## src/rtl/ansi_pkg.sv

```systemverilog
// Shared command codes, ASCII constants and byte lookups for the ANSI command encoder.
package ansi_pkg;

   typedef enum logic [4:0] {
      DELETE = 5'd0,  CUF = 5'd1,  CUB = 5'd2,  CNL = 5'd3,
      CPL    = 5'd4,  CHA = 5'd5,  CUP = 5'd6,  ED  = 5'd7,
      EL     = 5'd8,  SU  = 5'd9,  SD  = 5'd10, HVP = 5'd11,
      SCP    = 5'd12, RCP = 5'd13, CLEAR = 5'd14, UNAME = 5'd15
   } cmd_e;

   typedef enum logic [3:0] {
      S_IDLE  = 4'd0, S_ESC  = 4'd1, S_BRK = 4'd2, S_P1   = 4'd3,
      S_SEMI  = 4'd4, S_P2   = 4'd5, S_FINAL = 4'd6, S_TEXT = 4'd7,
      S_TERM  = 4'd8
   } enc_state_e;

   localparam logic [7:0] ASCII_ESC  = 8'd27;
   localparam logic [7:0] ASCII_LBR  = 8'd91;
   localparam logic [7:0] ASCII_SEMI = 8'd59;
   localparam logic [7:0] ASCII_ZERO = 8'd48;

   function automatic logic [7:0] final_byte(input logic [4:0] code);
      case (code)
         DELETE:  final_byte = 8'd126;
         CUF:     final_byte = 8'd67;
         CUB:     final_byte = 8'd68;
         CNL:     final_byte = 8'd69;
         CPL:     final_byte = 8'd70;
         CHA:     final_byte = 8'd71;
         CUP:     final_byte = 8'd72;
         ED:      final_byte = 8'd74;
         EL:      final_byte = 8'd75;
         SU:      final_byte = 8'd83;
         SD:      final_byte = 8'd84;
         HVP:     final_byte = 8'd102;
         SCP:     final_byte = 8'd115;
         RCP:     final_byte = 8'd117;
         default: final_byte = 8'd0;
      endcase
   endfunction

   // Literal ROM: "clear" when uname=0, "uname -a" when uname=1.
   function automatic logic [7:0] text_byte(input logic uname, input logic [2:0] idx);
      case ({uname, idx})
         4'b0_000: text_byte = 8'd99;
         4'b0_001: text_byte = 8'd108;
         4'b0_010: text_byte = 8'd101;
         4'b0_011: text_byte = 8'd97;
         4'b0_100: text_byte = 8'd114;
         4'b1_000: text_byte = 8'd117;
         4'b1_001: text_byte = 8'd110;
         4'b1_010: text_byte = 8'd97;
         4'b1_011: text_byte = 8'd109;
         4'b1_100: text_byte = 8'd101;
         4'b1_101: text_byte = 8'd32;
         4'b1_110: text_byte = 8'd45;
         4'b1_111: text_byte = 8'd97;
         default:  text_byte = 8'd0;
      endcase
   endfunction

   function automatic logic [2:0] text_last(input logic uname);
      text_last = uname ? 3'd7 : 3'd4;
   endfunction

endpackage

```

## src/rtl/ansi_dec_digits.sv

```systemverilog
// Combinational binary-to-BCD conversion of one byte, with the count of significant digits.
module ansi_dec_digits (
   input  logic [7:0] value,
   output logic [3:0] hund,
   output logic [3:0] tens,
   output logic [3:0] ones,
   output logic [1:0] count
);

   logic [11:0] bcd_s;

   // Double-dabble: add 3 to any nibble >= 5 before each shift.
   always_comb begin
      bcd_s = 12'd0;
      for (int i = 7; i >= 0; i--) begin
         bcd_s[3:0] = (bcd_s[3:0] >= 4'd5) ? bcd_s[3:0] + 4'd3 : bcd_s[3:0];
         bcd_s[7:4] = (bcd_s[7:4] >= 4'd5) ? bcd_s[7:4] + 4'd3 : bcd_s[7:4];
         bcd_s      = {bcd_s[10:0], value[i]};
      end
   end

   assign hund = bcd_s[11:8];
   assign tens = bcd_s[7:4];
   assign ones = bcd_s[3:0];

   // Number of digits once leading zeros are dropped.
   always_comb begin
      if (hund != 4'd0) begin
         count = 2'd3;
      end else if (tens != 4'd0) begin
         count = 2'd2;
      end else if (ones != 4'd0) begin
         count = 2'd1;
      end else begin
         count = 2'd0;
      end
   end

endmodule

```

## src/rtl/ansi_cmd_encoder.sv

```systemverilog
// Serialises one terminal command per handshake into its ANSI CSI / literal byte sequence.
module ansi_cmd_encoder
   import ansi_pkg::*;
#(
   parameter bit         TERM_EN   = 1'b1,
   parameter logic [7:0] TERM_BYTE = 8'd0
) (
   input  logic       clk,
   input  logic       _rst,
   input  logic       cmd_valid,
   output logic       cmd_ready,
   input  logic [4:0] cmd_code,
   input  logic [7:0] cmd_arg1,
   input  logic [7:0] cmd_arg2,
   output logic [7:0] out_data,
   output logic       out_valid,
   input  logic       out_ready,
   output logic       cmd_err
);

   logic [3:0] state_r;
   logic [4:0] code_r;
   logic [7:0] arg1_r, arg2_r;
   logic [1:0] idx_r;
   logic [2:0] txt_r;
   logic [7:0] out_data_r;
   logic       out_valid_r, cmd_err_r;

   logic [3:0] nxt_state_s, end_state_s;
   logic [1:0] nxt_idx_s;
   logic [2:0] nxt_txt_s;
   logic [7:0] nxt_byte_s, p1_val_s;
   logic       is_pair_s, has_p1_s, pair_sep_s, xfer_s, is_uname_s;
   logic [3:0] p1_h_s, p1_t_s, p1_o_s, p2_h_s, p2_t_s, p2_o_s;
   logic [1:0] p1_cnt_s, p2_cnt_s;

   // DELETE is emitted as a CSI with a fixed parameter of 3.
   assign p1_val_s    = (code_r == DELETE) ? 8'd3 : arg1_r;
   assign is_pair_s   = (code_r == CUP) || (code_r == HVP);
   assign has_p1_s    = (code_r != SCP) && (code_r != RCP);
   assign pair_sep_s  = is_pair_s && ((arg1_r | arg2_r) != 8'd0);
   assign is_uname_s  = (code_r == UNAME);
   assign xfer_s      = out_valid_r && out_ready;
   assign end_state_s = TERM_EN ? S_TERM : S_IDLE;

   ansi_dec_digits u_p1 (.value(p1_val_s), .hund(p1_h_s), .tens(p1_t_s), .ones(p1_o_s), .count(p1_cnt_s));
   ansi_dec_digits u_p2 (.value(arg2_r),   .hund(p2_h_s), .tens(p2_t_s), .ones(p2_o_s), .count(p2_cnt_s));

   function automatic logic [3:0] pick_digit(input logic [1:0] idx, input logic [3:0] h,
                                             input logic [3:0] t, input logic [3:0] o);
      case (idx)
         2'd0:    pick_digit = h;
         2'd1:    pick_digit = t;
         default: pick_digit = o;
      endcase
   endfunction

   // Next state and digit/text index taken when the current byte transfers.
   always_comb begin
      nxt_state_s = state_r;
      nxt_idx_s   = idx_r;
      nxt_txt_s   = txt_r;
      case (state_r)
         S_ESC:   nxt_state_s = S_BRK;
         S_BRK: begin
            if (has_p1_s && (p1_cnt_s != 2'd0)) begin
               nxt_state_s = S_P1;
               nxt_idx_s   = 2'd3 - p1_cnt_s;
            end else if (pair_sep_s) begin
               nxt_state_s = S_SEMI;
            end else begin
               nxt_state_s = S_FINAL;
            end
         end
         S_P1: begin
            if (idx_r != 2'd2) begin
               nxt_idx_s = idx_r + 2'd1;
            end else if (pair_sep_s) begin
               nxt_state_s = S_SEMI;
            end else begin
               nxt_state_s = S_FINAL;
            end
         end
         S_SEMI: begin
            if (p2_cnt_s != 2'd0) begin
               nxt_state_s = S_P2;
               nxt_idx_s   = 2'd3 - p2_cnt_s;
            end else begin
               nxt_state_s = S_FINAL;
            end
         end
         S_P2: begin
            if (idx_r != 2'd2) begin
               nxt_idx_s = idx_r + 2'd1;
            end else begin
               nxt_state_s = S_FINAL;
            end
         end
         S_FINAL: nxt_state_s = end_state_s;
         S_TEXT: begin
            if (txt_r != text_last(is_uname_s)) begin
               nxt_txt_s = txt_r + 3'd1;
            end else begin
               nxt_state_s = end_state_s;
            end
         end
         S_TERM:  nxt_state_s = S_IDLE;
         default: nxt_state_s = S_IDLE;
      endcase
   end

   // Byte presented in the state being entered.
   always_comb begin
      case (nxt_state_s)
         S_ESC:   nxt_byte_s = ASCII_ESC;
         S_BRK:   nxt_byte_s = ASCII_LBR;
         S_P1:    nxt_byte_s = ASCII_ZERO + {4'd0, pick_digit(nxt_idx_s, p1_h_s, p1_t_s, p1_o_s)};
         S_SEMI:  nxt_byte_s = ASCII_SEMI;
         S_P2:    nxt_byte_s = ASCII_ZERO + {4'd0, pick_digit(nxt_idx_s, p2_h_s, p2_t_s, p2_o_s)};
         S_FINAL: nxt_byte_s = final_byte(code_r);
         S_TEXT:  nxt_byte_s = text_byte(is_uname_s, nxt_txt_s);
         S_TERM:  nxt_byte_s = TERM_BYTE;
         default: nxt_byte_s = 8'd0;
      endcase
   end

   // Command acceptance, byte sequencing and error pulse.
   always_ff @(posedge clk) begin
      if (!_rst) begin
         state_r     <= S_IDLE;
         code_r      <= 5'd0;
         arg1_r      <= 8'd0;
         arg2_r      <= 8'd0;
         idx_r       <= 2'd0;
         txt_r       <= 3'd0;
         out_data_r  <= 8'd0;
         out_valid_r <= 1'b0;
         cmd_err_r   <= 1'b0;
      end else begin
         cmd_err_r <= 1'b0;
         if (state_r == S_IDLE) begin
            if (cmd_valid) begin
               if (cmd_code[4]) begin
                  cmd_err_r <= 1'b1;
               end else begin
                  code_r      <= cmd_code;
                  arg1_r      <= cmd_arg1;
                  arg2_r      <= cmd_arg2;
                  idx_r       <= 2'd0;
                  txt_r       <= 3'd0;
                  out_valid_r <= 1'b1;
                  if ((cmd_code == CLEAR) || (cmd_code == UNAME)) begin
                     state_r    <= S_TEXT;
                     out_data_r <= text_byte(cmd_code == UNAME, 3'd0);
                  end else begin
                     state_r    <= S_ESC;
                     out_data_r <= ASCII_ESC;
                  end
               end
            end
         end else if (xfer_s) begin
            state_r     <= nxt_state_s;
            idx_r       <= nxt_idx_s;
            txt_r       <= nxt_txt_s;
            out_data_r  <= nxt_byte_s;
            out_valid_r <= (nxt_state_s != S_IDLE);
         end
      end
   end

   assign cmd_ready = (state_r == S_IDLE);
   assign out_data  = out_data_r;
   assign out_valid = out_valid_r;
   assign cmd_err   = cmd_err_r;

endmodule

```

## config.mk

```make
export PLATFORM = asap7
export DESIGN_NAME = ansi_cmd_encoder
export DESIGN_NICKNAME = d
export VERILOG_FILES = /design/src/rtl/ansi_pkg.sv /design/src/rtl/ansi_dec_digits.sv /design/src/rtl/ansi_cmd_encoder.sv
export SDC_FILE = /design/constraint.sdc
export NUM_CORES = 1
export LEC_CHECK = 0
export BUFFER_PORTS_ARGS = -buffer_cell BUFx3_ASAP7_75t_R
export CORE_MARGIN = 2
export CORE_UTILIZATION = 25
export CORNER = TC
export DETAILED_ROUTE_END_ITERATION = 10
export PLACE_DENSITY = 0.43
export RECOVER_POWER = 50
export SLEW_MARGIN = 20
export SYNTH_ARGS = -nofsm -noshare
export SYNTH_HDL_FRONTEND = slang
export SYNTH_HIERARCHICAL = 1
export SYNTH_MINIMUM_KEEP_SIZE = 0
export SYNTH_SLANG_ARGS = --single-unit
```

## constraint.sdc

```tcl
# times in ps, capacitances in fF
create_clock -name clk -period 550 [get_ports clk]
set_input_delay 137.5 -clock clk [delete_from_list [all_inputs] [get_ports clk]]
set_output_delay 137.5 -clock clk [all_outputs]
set_load 1 [all_outputs]
```

-- Word level (Yosys, flattened, before mapping)
Memory sizes are Yosys's and may differ from the RTL's. A register that Yosys moved wholly into a read port is not among the register bits.
Cells that the tools add are included.
- memory bits (read-only): 224
- logic and storage cells: 164
- memories kept: 2
- input bits: 25
- flip-flop bits (word level): 39
- output and inout port bits: 11
- multiplexer cells: 66
- eq/ne operators: 26
- magnitude comparators: 14
- add/subtract/negate cells: 20
- bitwise logic cells: 3
- reductions and logical operators: 24
- memory list (name ; words ; bits a word ; read ports ; clocked after Yosys merged registers in ; write ports ; RTL line ; text):
    (name not given) ; 16 ; 7 ; 1 ; 1 ; 0 ; ansi_pkg.sv:23 ; case (code)
    (name not given) ; 16 ; 7 ; 1 ; 0 ; 0 ; ansi_pkg.sv:44 ; case ({uname, idx})
- operator list (kind ; count):
    4-bit two-way mux ; 25
    8-bit case mux with 7 select lines ; 1
    8-bit two-way mux ; 6
    4-bit by 2-bit adder with 4-bit output, second input constant ; 10
    4-bit by 3-bit >= comparator with 1-bit output, second input constant ; 10
    4-bit by 3-bit equality test with 1-bit output, second input constant ; 9
    2-bit two-way mux ; 14
    4-bit case mux with 7 select lines ; 1
    4-bit nonzero test ; 7
    3-bit two-way mux ; 8
    3-bit by 2-bit adder with 4-bit output, second input constant ; 4
    4-bit by 2-bit equality test with 1-bit output, second input constant ; 4
    4-bit case mux with 2 select lines ; 2
    8-bit case mux with 2 select lines ; 1
    6-bit by 4-bit adder with 7-bit output, first input constant ; 2
    3-bit >= comparator, second input constant ; 4
    5-bit by 4-bit equality test with 1-bit output, second input constant ; 2
    3-bit AND reduction ; 3
    4-bit by 1-bit equality test with 1-bit output, second input constant ; 2
    4-bit equality test, second input constant ; 2
    4-bit != test, second input constant ; 2
    8-bit OR ; 1
    8-bit nonzero test ; 1
    1-bit two-way mux ; 7
    other kinds (15) ; 25

-- Logic depth before layout (Yosys ltp)
- word-level depth: 27
- depth in mapped cells: 20
- mapped depth without buffers: 16

-- Cells and area by module
The synthesis kept the hierarchy.
- modules (own cells, without submodules) (module ; seq. area each (um^2) ; instances ; cells an instance ; area an instance (um^2)):
    ansi_cmd_encoder ; 13.122 ; 1 ; 375 ; 45.198
    ansi_dec_digits (u_p2) ; 0.000 ; 1 ; 138 ; 13.836
    ansi_dec_digits (u_p1) ; 0.000 ; 1 ; 103 ; 10.016

-- Least setup slack after synthesis
Ideal clock, no wire load.
- path kind: register -> register
- from: register code_r[3]
- to: register out_data_r[0], in the netlist out_data[0]
- cell stages (with the launch flop): 18
- setup time: 21.0 ps
- slack: -66.5 ps
- buffers on the path: 3
- clock period less this slack: 616.5 ps
- data required time: 529.0 ps
- arrival time: 595.5 ps
- path through: DFFHQNx1 > BUFx6f > AND4x1 > BUFx2 > NOR2x1 > BUFx6f > OR3x1 > AO32x1 > AOI221x1 > MAJx2 > AOI211x1 > AO21x1 > OA33x2 > OA22x2 > OAI21x1 > AOI211x1 > OA211x2 > AOI221x1
- elaborated cells on any way between the ends: 70
- classes of those cells: add/sub (10); order compare (7); eq/ne (14); mux (28); reduce/logical (10); memory (1)
- RTL lines (what ; RTL line ; text):
    from (decl) ; ansi_cmd_encoder.sv:22 ; logic [4:0] code_r;
    from (signal assigned) ; ansi_cmd_encoder.sv:146 ; code_r <= cmd_code;
    5-bit logical NOT * ; ansi_cmd_encoder.sv:38 ; assign p1_val_s = (code_r == DELETE) ? 8'd3 : arg1_r;
    8-bit two-way mux * ; ansi_cmd_encoder.sv:38 ;
    net p1_val_s[2] ; ansi_cmd_encoder.sv:32 ; logic [7:0] nxt_byte_s, p1_val_s;
    4-bit by 2-bit adder with 4-bit output or 4-bit by 3-bit >= comparator with 1-bit output (tied branches) ; ansi_dec_digits.sv:16 ; bcd_s[3:0] = (bcd_s[3:0] >= 4'd5) ? bcd_s[3:0] + 4'd3 : bcd_s[3:0];
    4-bit two-way mux * ; ansi_dec_digits.sv:16 ;
    4-bit by 2-bit adder with 4-bit output or 4-bit by 3-bit >= comparator with 1-bit output (tied branches) ; ansi_dec_digits.sv:16 ;
    4-bit two-way mux ; ansi_dec_digits.sv:16 ;
    4-bit nonzero test ; ansi_dec_digits.sv:32 ; end else if (ones != 4'd0) begin
    1-bit two-way mux ; ansi_dec_digits.sv:32 ;
    2-bit two-way mux ; ansi_dec_digits.sv:30 ; end else if (tens != 4'd0) begin
    2-bit two-way mux * ; ansi_dec_digits.sv:28 ; if (hund != 4'd0) begin
    net p1_cnt_s[0] ; ansi_cmd_encoder.sv:35 ; logic [1:0] p1_cnt_s, p2_cnt_s;
    parallel branches: the longest is 8 deep, another holds 6-bit by 4-bit adder with 7-bit output ; -- ;
    8-bit case mux with 7 select lines * ; ansi_cmd_encoder.sv:114 ; case (nxt_state_s)
    8-bit two-way mux * ; ansi_cmd_encoder.sv:161 ; end else if (xfer_s) begin
    8-bit two-way mux * ; ansi_cmd_encoder.sv:141 ; if (state_r == S_IDLE) begin
    to (signal assigned) ; ansi_cmd_encoder.sv:154 ; out_data_r <= text_byte(cmd_code == UNAME, 3'd0);
    to (signal assigned) ; ansi_cmd_encoder.sv:165 ; out_data_r <= nxt_byte_s;
    to (decl) ; ansi_cmd_encoder.sv:26 ; logic [7:0] out_data_r;
Mark *: on every way through the listed nets, which the timed path passes. The select of a mux whose other input is x is not followed.
A chain may end at the register's enable or synchronous reset.

-- Final worst setup path
- from: register code_r[2]
- to: register out_data_r[0], in the netlist out_data[0]
- elaborated cells on any way between the ends: 70
- classes of those cells: add/sub (10); order compare (7); eq/ne (14); mux (28); reduce/logical (10); memory (1)
- RTL lines (what ; RTL line):
    5-bit logical NOT * ; ansi_cmd_encoder.sv:38
    8-bit two-way mux * ; ansi_cmd_encoder.sv:38
    net p1_val_s[4] ; ansi_cmd_encoder.sv:32
    4-bit by 2-bit adder with 4-bit output or 4-bit by 3-bit >= comparator with 1-bit output (tied branches) ; ansi_dec_digits.sv:16
    4-bit two-way mux * ; ansi_dec_digits.sv:16
    4-bit by 2-bit adder with 4-bit output or 4-bit by 3-bit >= comparator with 1-bit output (tied branches) ; ansi_dec_digits.sv:16
    4-bit two-way mux ; ansi_dec_digits.sv:16
    4-bit by 2-bit adder with 4-bit output or 4-bit by 3-bit >= comparator with 1-bit output (tied branches) ; ansi_dec_digits.sv:16
    [4 not listed] ; --
    1-bit two-way mux ; ansi_dec_digits.sv:32
    2-bit two-way mux ; ansi_dec_digits.sv:30
    2-bit two-way mux * ; ansi_dec_digits.sv:28
    net p1_cnt_s[0] ; ansi_cmd_encoder.sv:35
    parallel branches: the longest is 8 deep, another holds 6-bit by 4-bit adder with 7-bit output ; --
    8-bit case mux with 7 select lines * ; ansi_cmd_encoder.sv:114
    8-bit two-way mux * ; ansi_cmd_encoder.sv:161
    8-bit two-way mux * ; ansi_cmd_encoder.sv:141
Marked as above.

==> impl_metrics.json <==
{
  "fin_nets": 693,
  "violations": "setup timing",
  "synth-warning-count": 34,
  "p_leak_nw": 77.3,
  "syn_to_final_growth_pct": 11.1,
  "num-fill-cells": 1298,
  "grt_pass1_vias": 5280,
  "ys.flop_type": "DFFHQNx1",
  "post-route-util_pct": 28.7,
  "synth_cells": 616,
  "start_kind": "flip-flop",
  "dpl.hpwl_um": 1420,
  "start_util_pct": 25.8,
  "finalSetupViolCount": 3,
  "clk_latency_ps": 60,
  "grt-ovfl-total": 0,
  "grt_pass1_wl_um": 2750,
  "remaining_drc_errors": 0,
  "route.antenna.remaining_nets": 0,
  "grt_max_degree": 35,
  "die_area_um2": 425,
  "grt_setup_unrepaired": "yes",
  "seq_area_um2": 13.1,
  "powerDensity_nw_per_um2": 5830,
  "ys_seq_elements": 45,
  "rows": 60,
  "slew_headroom_pct": 47.0,
  "fmax_ghz": 1.78,
  "worstMarginPinSlew_ps": 170,
  "diodes": 0,
  "irDropWorstVdd_mv": 1.22,
  "die_y_um": 20.6,
  "arrival_ps": 608,
  "outcome": "finished, violations left",
  "portBuffers": 34,
  "die_w_um": 20.6,
  "ctsHoldBuffers": 0,
  "viasPerCell": 7.36,
  "routed-via-count": 5796,
  "io_pins": 36,
  "slew_violations": 0,
  "min_path_type": "flip-flop to flip-flop",
  "grt_usage_pct": 4.87,
  "h-tree-depth": 2,
  "cts_buffers": 5,
  "cts-root-buf": "BUFx4",
  "critPathKind": "flip-flop to flip-flop",
  "drtIter0Drc": 230,
  "post-route-period-util_pct": 102,
  "drt-pass1-iter-count": 4,
  "timing_hold_violations_final": 0,
  "synthArstFlopShare_pct": 0,
  "final_layout_size_suffix_gt1_share_pct": 41.6,
  "globalplace.congestion": 0.563,
  "finalClockSkew_ps": 4.50,
  "core_um2": 268,
  "p_total_uw": 447,
  "cp_max_fo": 7,
  "syn_area_um2": 69.1,
  "maxCapViolations": 0,
  "finalWorstSetupSlack_ps": -13.3,
  "period_minus_slack_ps": 563,
  "clock-sinks": 45,
  "path_clk_slew_ps": 27,
  "cts_buffer_depth": 2,
  "syn_avg_cell_area_um2": 0.112,
  "synth_cell_type_count": 48,
  "finalWirelength_um": 1770,
  "cp-end-kind": "flip-flop",
  "synth_seq_area_share_pct": 19.0,
  "wl_per_cell_um": 2.25,
  "multi_input_area_um2": 47.0,
  "cts_tree": "built",
  "cp.required_ps": 594
}
## metrics by stage
step	worst slack [ps]	TNS (ps)	std cells	hold WS (ps)	instance area, um2
after floorplan	-45.1	-198	618	58.6	69.5
after global placement	-9.59	-28.0	774	62.4	75.5
after detailed placement	-14.2	-48.8	774	63.2	75.5
after CTS	-13.6	-40.2	786	62.8	76.6
after global routing	-31.3	-142	788	66.5	76.7
final	-13.3	-38.4	788	62.4	76.7
## kinds of logic (layout without fill, tap and decap cells)
logic type	Yosys count	in the layout	synth area share, %
AND/OR/NAND/NOR	219	219	29.5
adder cells (fa/ha/maj)	2	2	0.380
other	3	5	0.190
flip-flops	45	45	19.0
XOR/XNOR	18	18	4.29
AO/OA/AOI/OAI	204	204	33.5
buffers and inverters	125	175	13.1
## cell usage after synthesis (all sizes together), types with 2 or more instances
| master | instances | area [um2] |
|---|---|---|
| AOI21 | 11 | 1.28 |
| OA211 | 36 | 4.20 |
| AO221 | 11 | 1.60 |
| AOI211 | 5 | 0.875 |
| NOR3 | 3 | 0.612 |
| INV | 66 | 3.08 |
| OR2 | 17 | 1.49 |
| MAJ | 2 | 0.262 |
| NAND2 | 36 | 3.15 |
| AND5 | 3 | 0.350 |
| AO22 | 3 | 0.394 |
| AO21 | 57 | 4.99 |
| DFFHQN | 45 | 13.1 |
| AND4 | 18 | 1.84 |
| OA22 | 3 | 0.437 |
| TIELO | 3 | 0.131 |
| OA21 | 39 | 3.98 |
| OAI21 | 13 | 1.52 |
| OR5 | 2 | 0.233 |
| OR3 | 32 | 2.83 |
| AOI221 | 5 | 1.02 |
| XNOR2 | 15 | 2.48 |
| AO32 | 12 | 1.40 |
| BUF | 59 | 5.96 |
| OR4 | 8 | 0.816 |
| OA33 | 4 | 0.583 |
| AND2 | 36 | 3.21 |
| NAND3 | 3 | 0.481 |
| AND3 | 29 | 2.54 |
| XOR2 | 3 | 0.481 |
| NOR2 | 32 | 2.86 |
## worst max-delay path: stages (launching register included)
cell,delay (ps)
DFFHQNx1,58
AND4x1,35
BUFx6f,25
NOR2x2,17
AO21x1,30
AO21x1,22
AO221x1,29
AOI221x1,20
BUFx3,26
XNOR2x2,37
OA21x2,24
AO21x2,28
OAI21x1,14
AO21x2,24
AO32x1,32
NAND2x1,20
OR4x1,46
OA211x2,42
AOI221x1,16
## per-layer routing
metal | routed length, um | GRT usage [%] | vias to the layer above
M7 | 0 | 0 | -
M6 | 0 | 0 | 0
M5 | 53 | 1.30 | 2
M4 | 96 | 0.786 | 47
M3 | 881 | 10.0 | 261
M2 | 739 | 11.4 | 3210
M1 | - | - | 2276
## power breakdown
part	leakage, nW	switching (mW)	total, mW	internal [mW]
clock network	0.793	0.0335	0.0531	0.0196
logic	66.4	0.137	0.270	0.132
registers	10.0	0.00898	0.124	0.115
## final timing paths
check	start	endpoint	slack (ps)	depth (start not counted)
hold reg to reg	out_data[1]	out_data[1]	62	1
setup reg to reg	code_r[2]	out_data[0]	-13	18
setup / recovery	code_r[2]	out_data[0]	-13	18
hold / removal	out_data[1]	out_data[1]	62	1
## repair_timing
action / CTS / global route
pin swaps: 5 / 5
endpoints found under the hold margin: 0 / 0
gates resized for setup: 0 / 2
setup endpoints to repair: 4 / 9
setup buffers: 5 / 2
## placed cells by master (no fill, tap or decap), types with 2 or more instances in the layout
cell and count:
AOI21x1 11, OAI21x1 13, AOI221x1 5, AO221x1 11, NOR2x2 4, BUFx3 87, BUFx4 5, OR3x2 2
OR3x1 30, OA33x2 4, NAND3x1 3, OR2x2 17, OA21x2 39, OA211x2 36, AOI211x1 5, XNOR2x2 10
INVx2 3, OR5x1 2, AND2x2 35, AO21x2 2, NOR3x1 2, MAJx2 2, NOR2x1 28, AND3x1 29
XOR2x2 3, XNOR2x1 5, AND5x1 3, AO32x1 12, AND4x1 18, INVx1 61, NAND2x1 36, TIELOx1 5
OR4x1 8, AO22x1 2, BUFx2 10, OA22x2 3, BUFx6f 6, AO21x1 55, DFFHQNx1 45
## cell type report
class / count / area share, %
Multi-Input combinational cell: 443 / 61.2
Inverter: 66 / 4.01
Tap cell: 120 / 4.56
Sequential cell: 45 / 17.1
Timing Repair Buffer: 102 / 11.9
Tie cell: 5 / 0.285
Clock buffer: 6 / 0.760
Clock inverter: 1 / 0.133
Note: power is estimated with default switching activity, not from simulation.
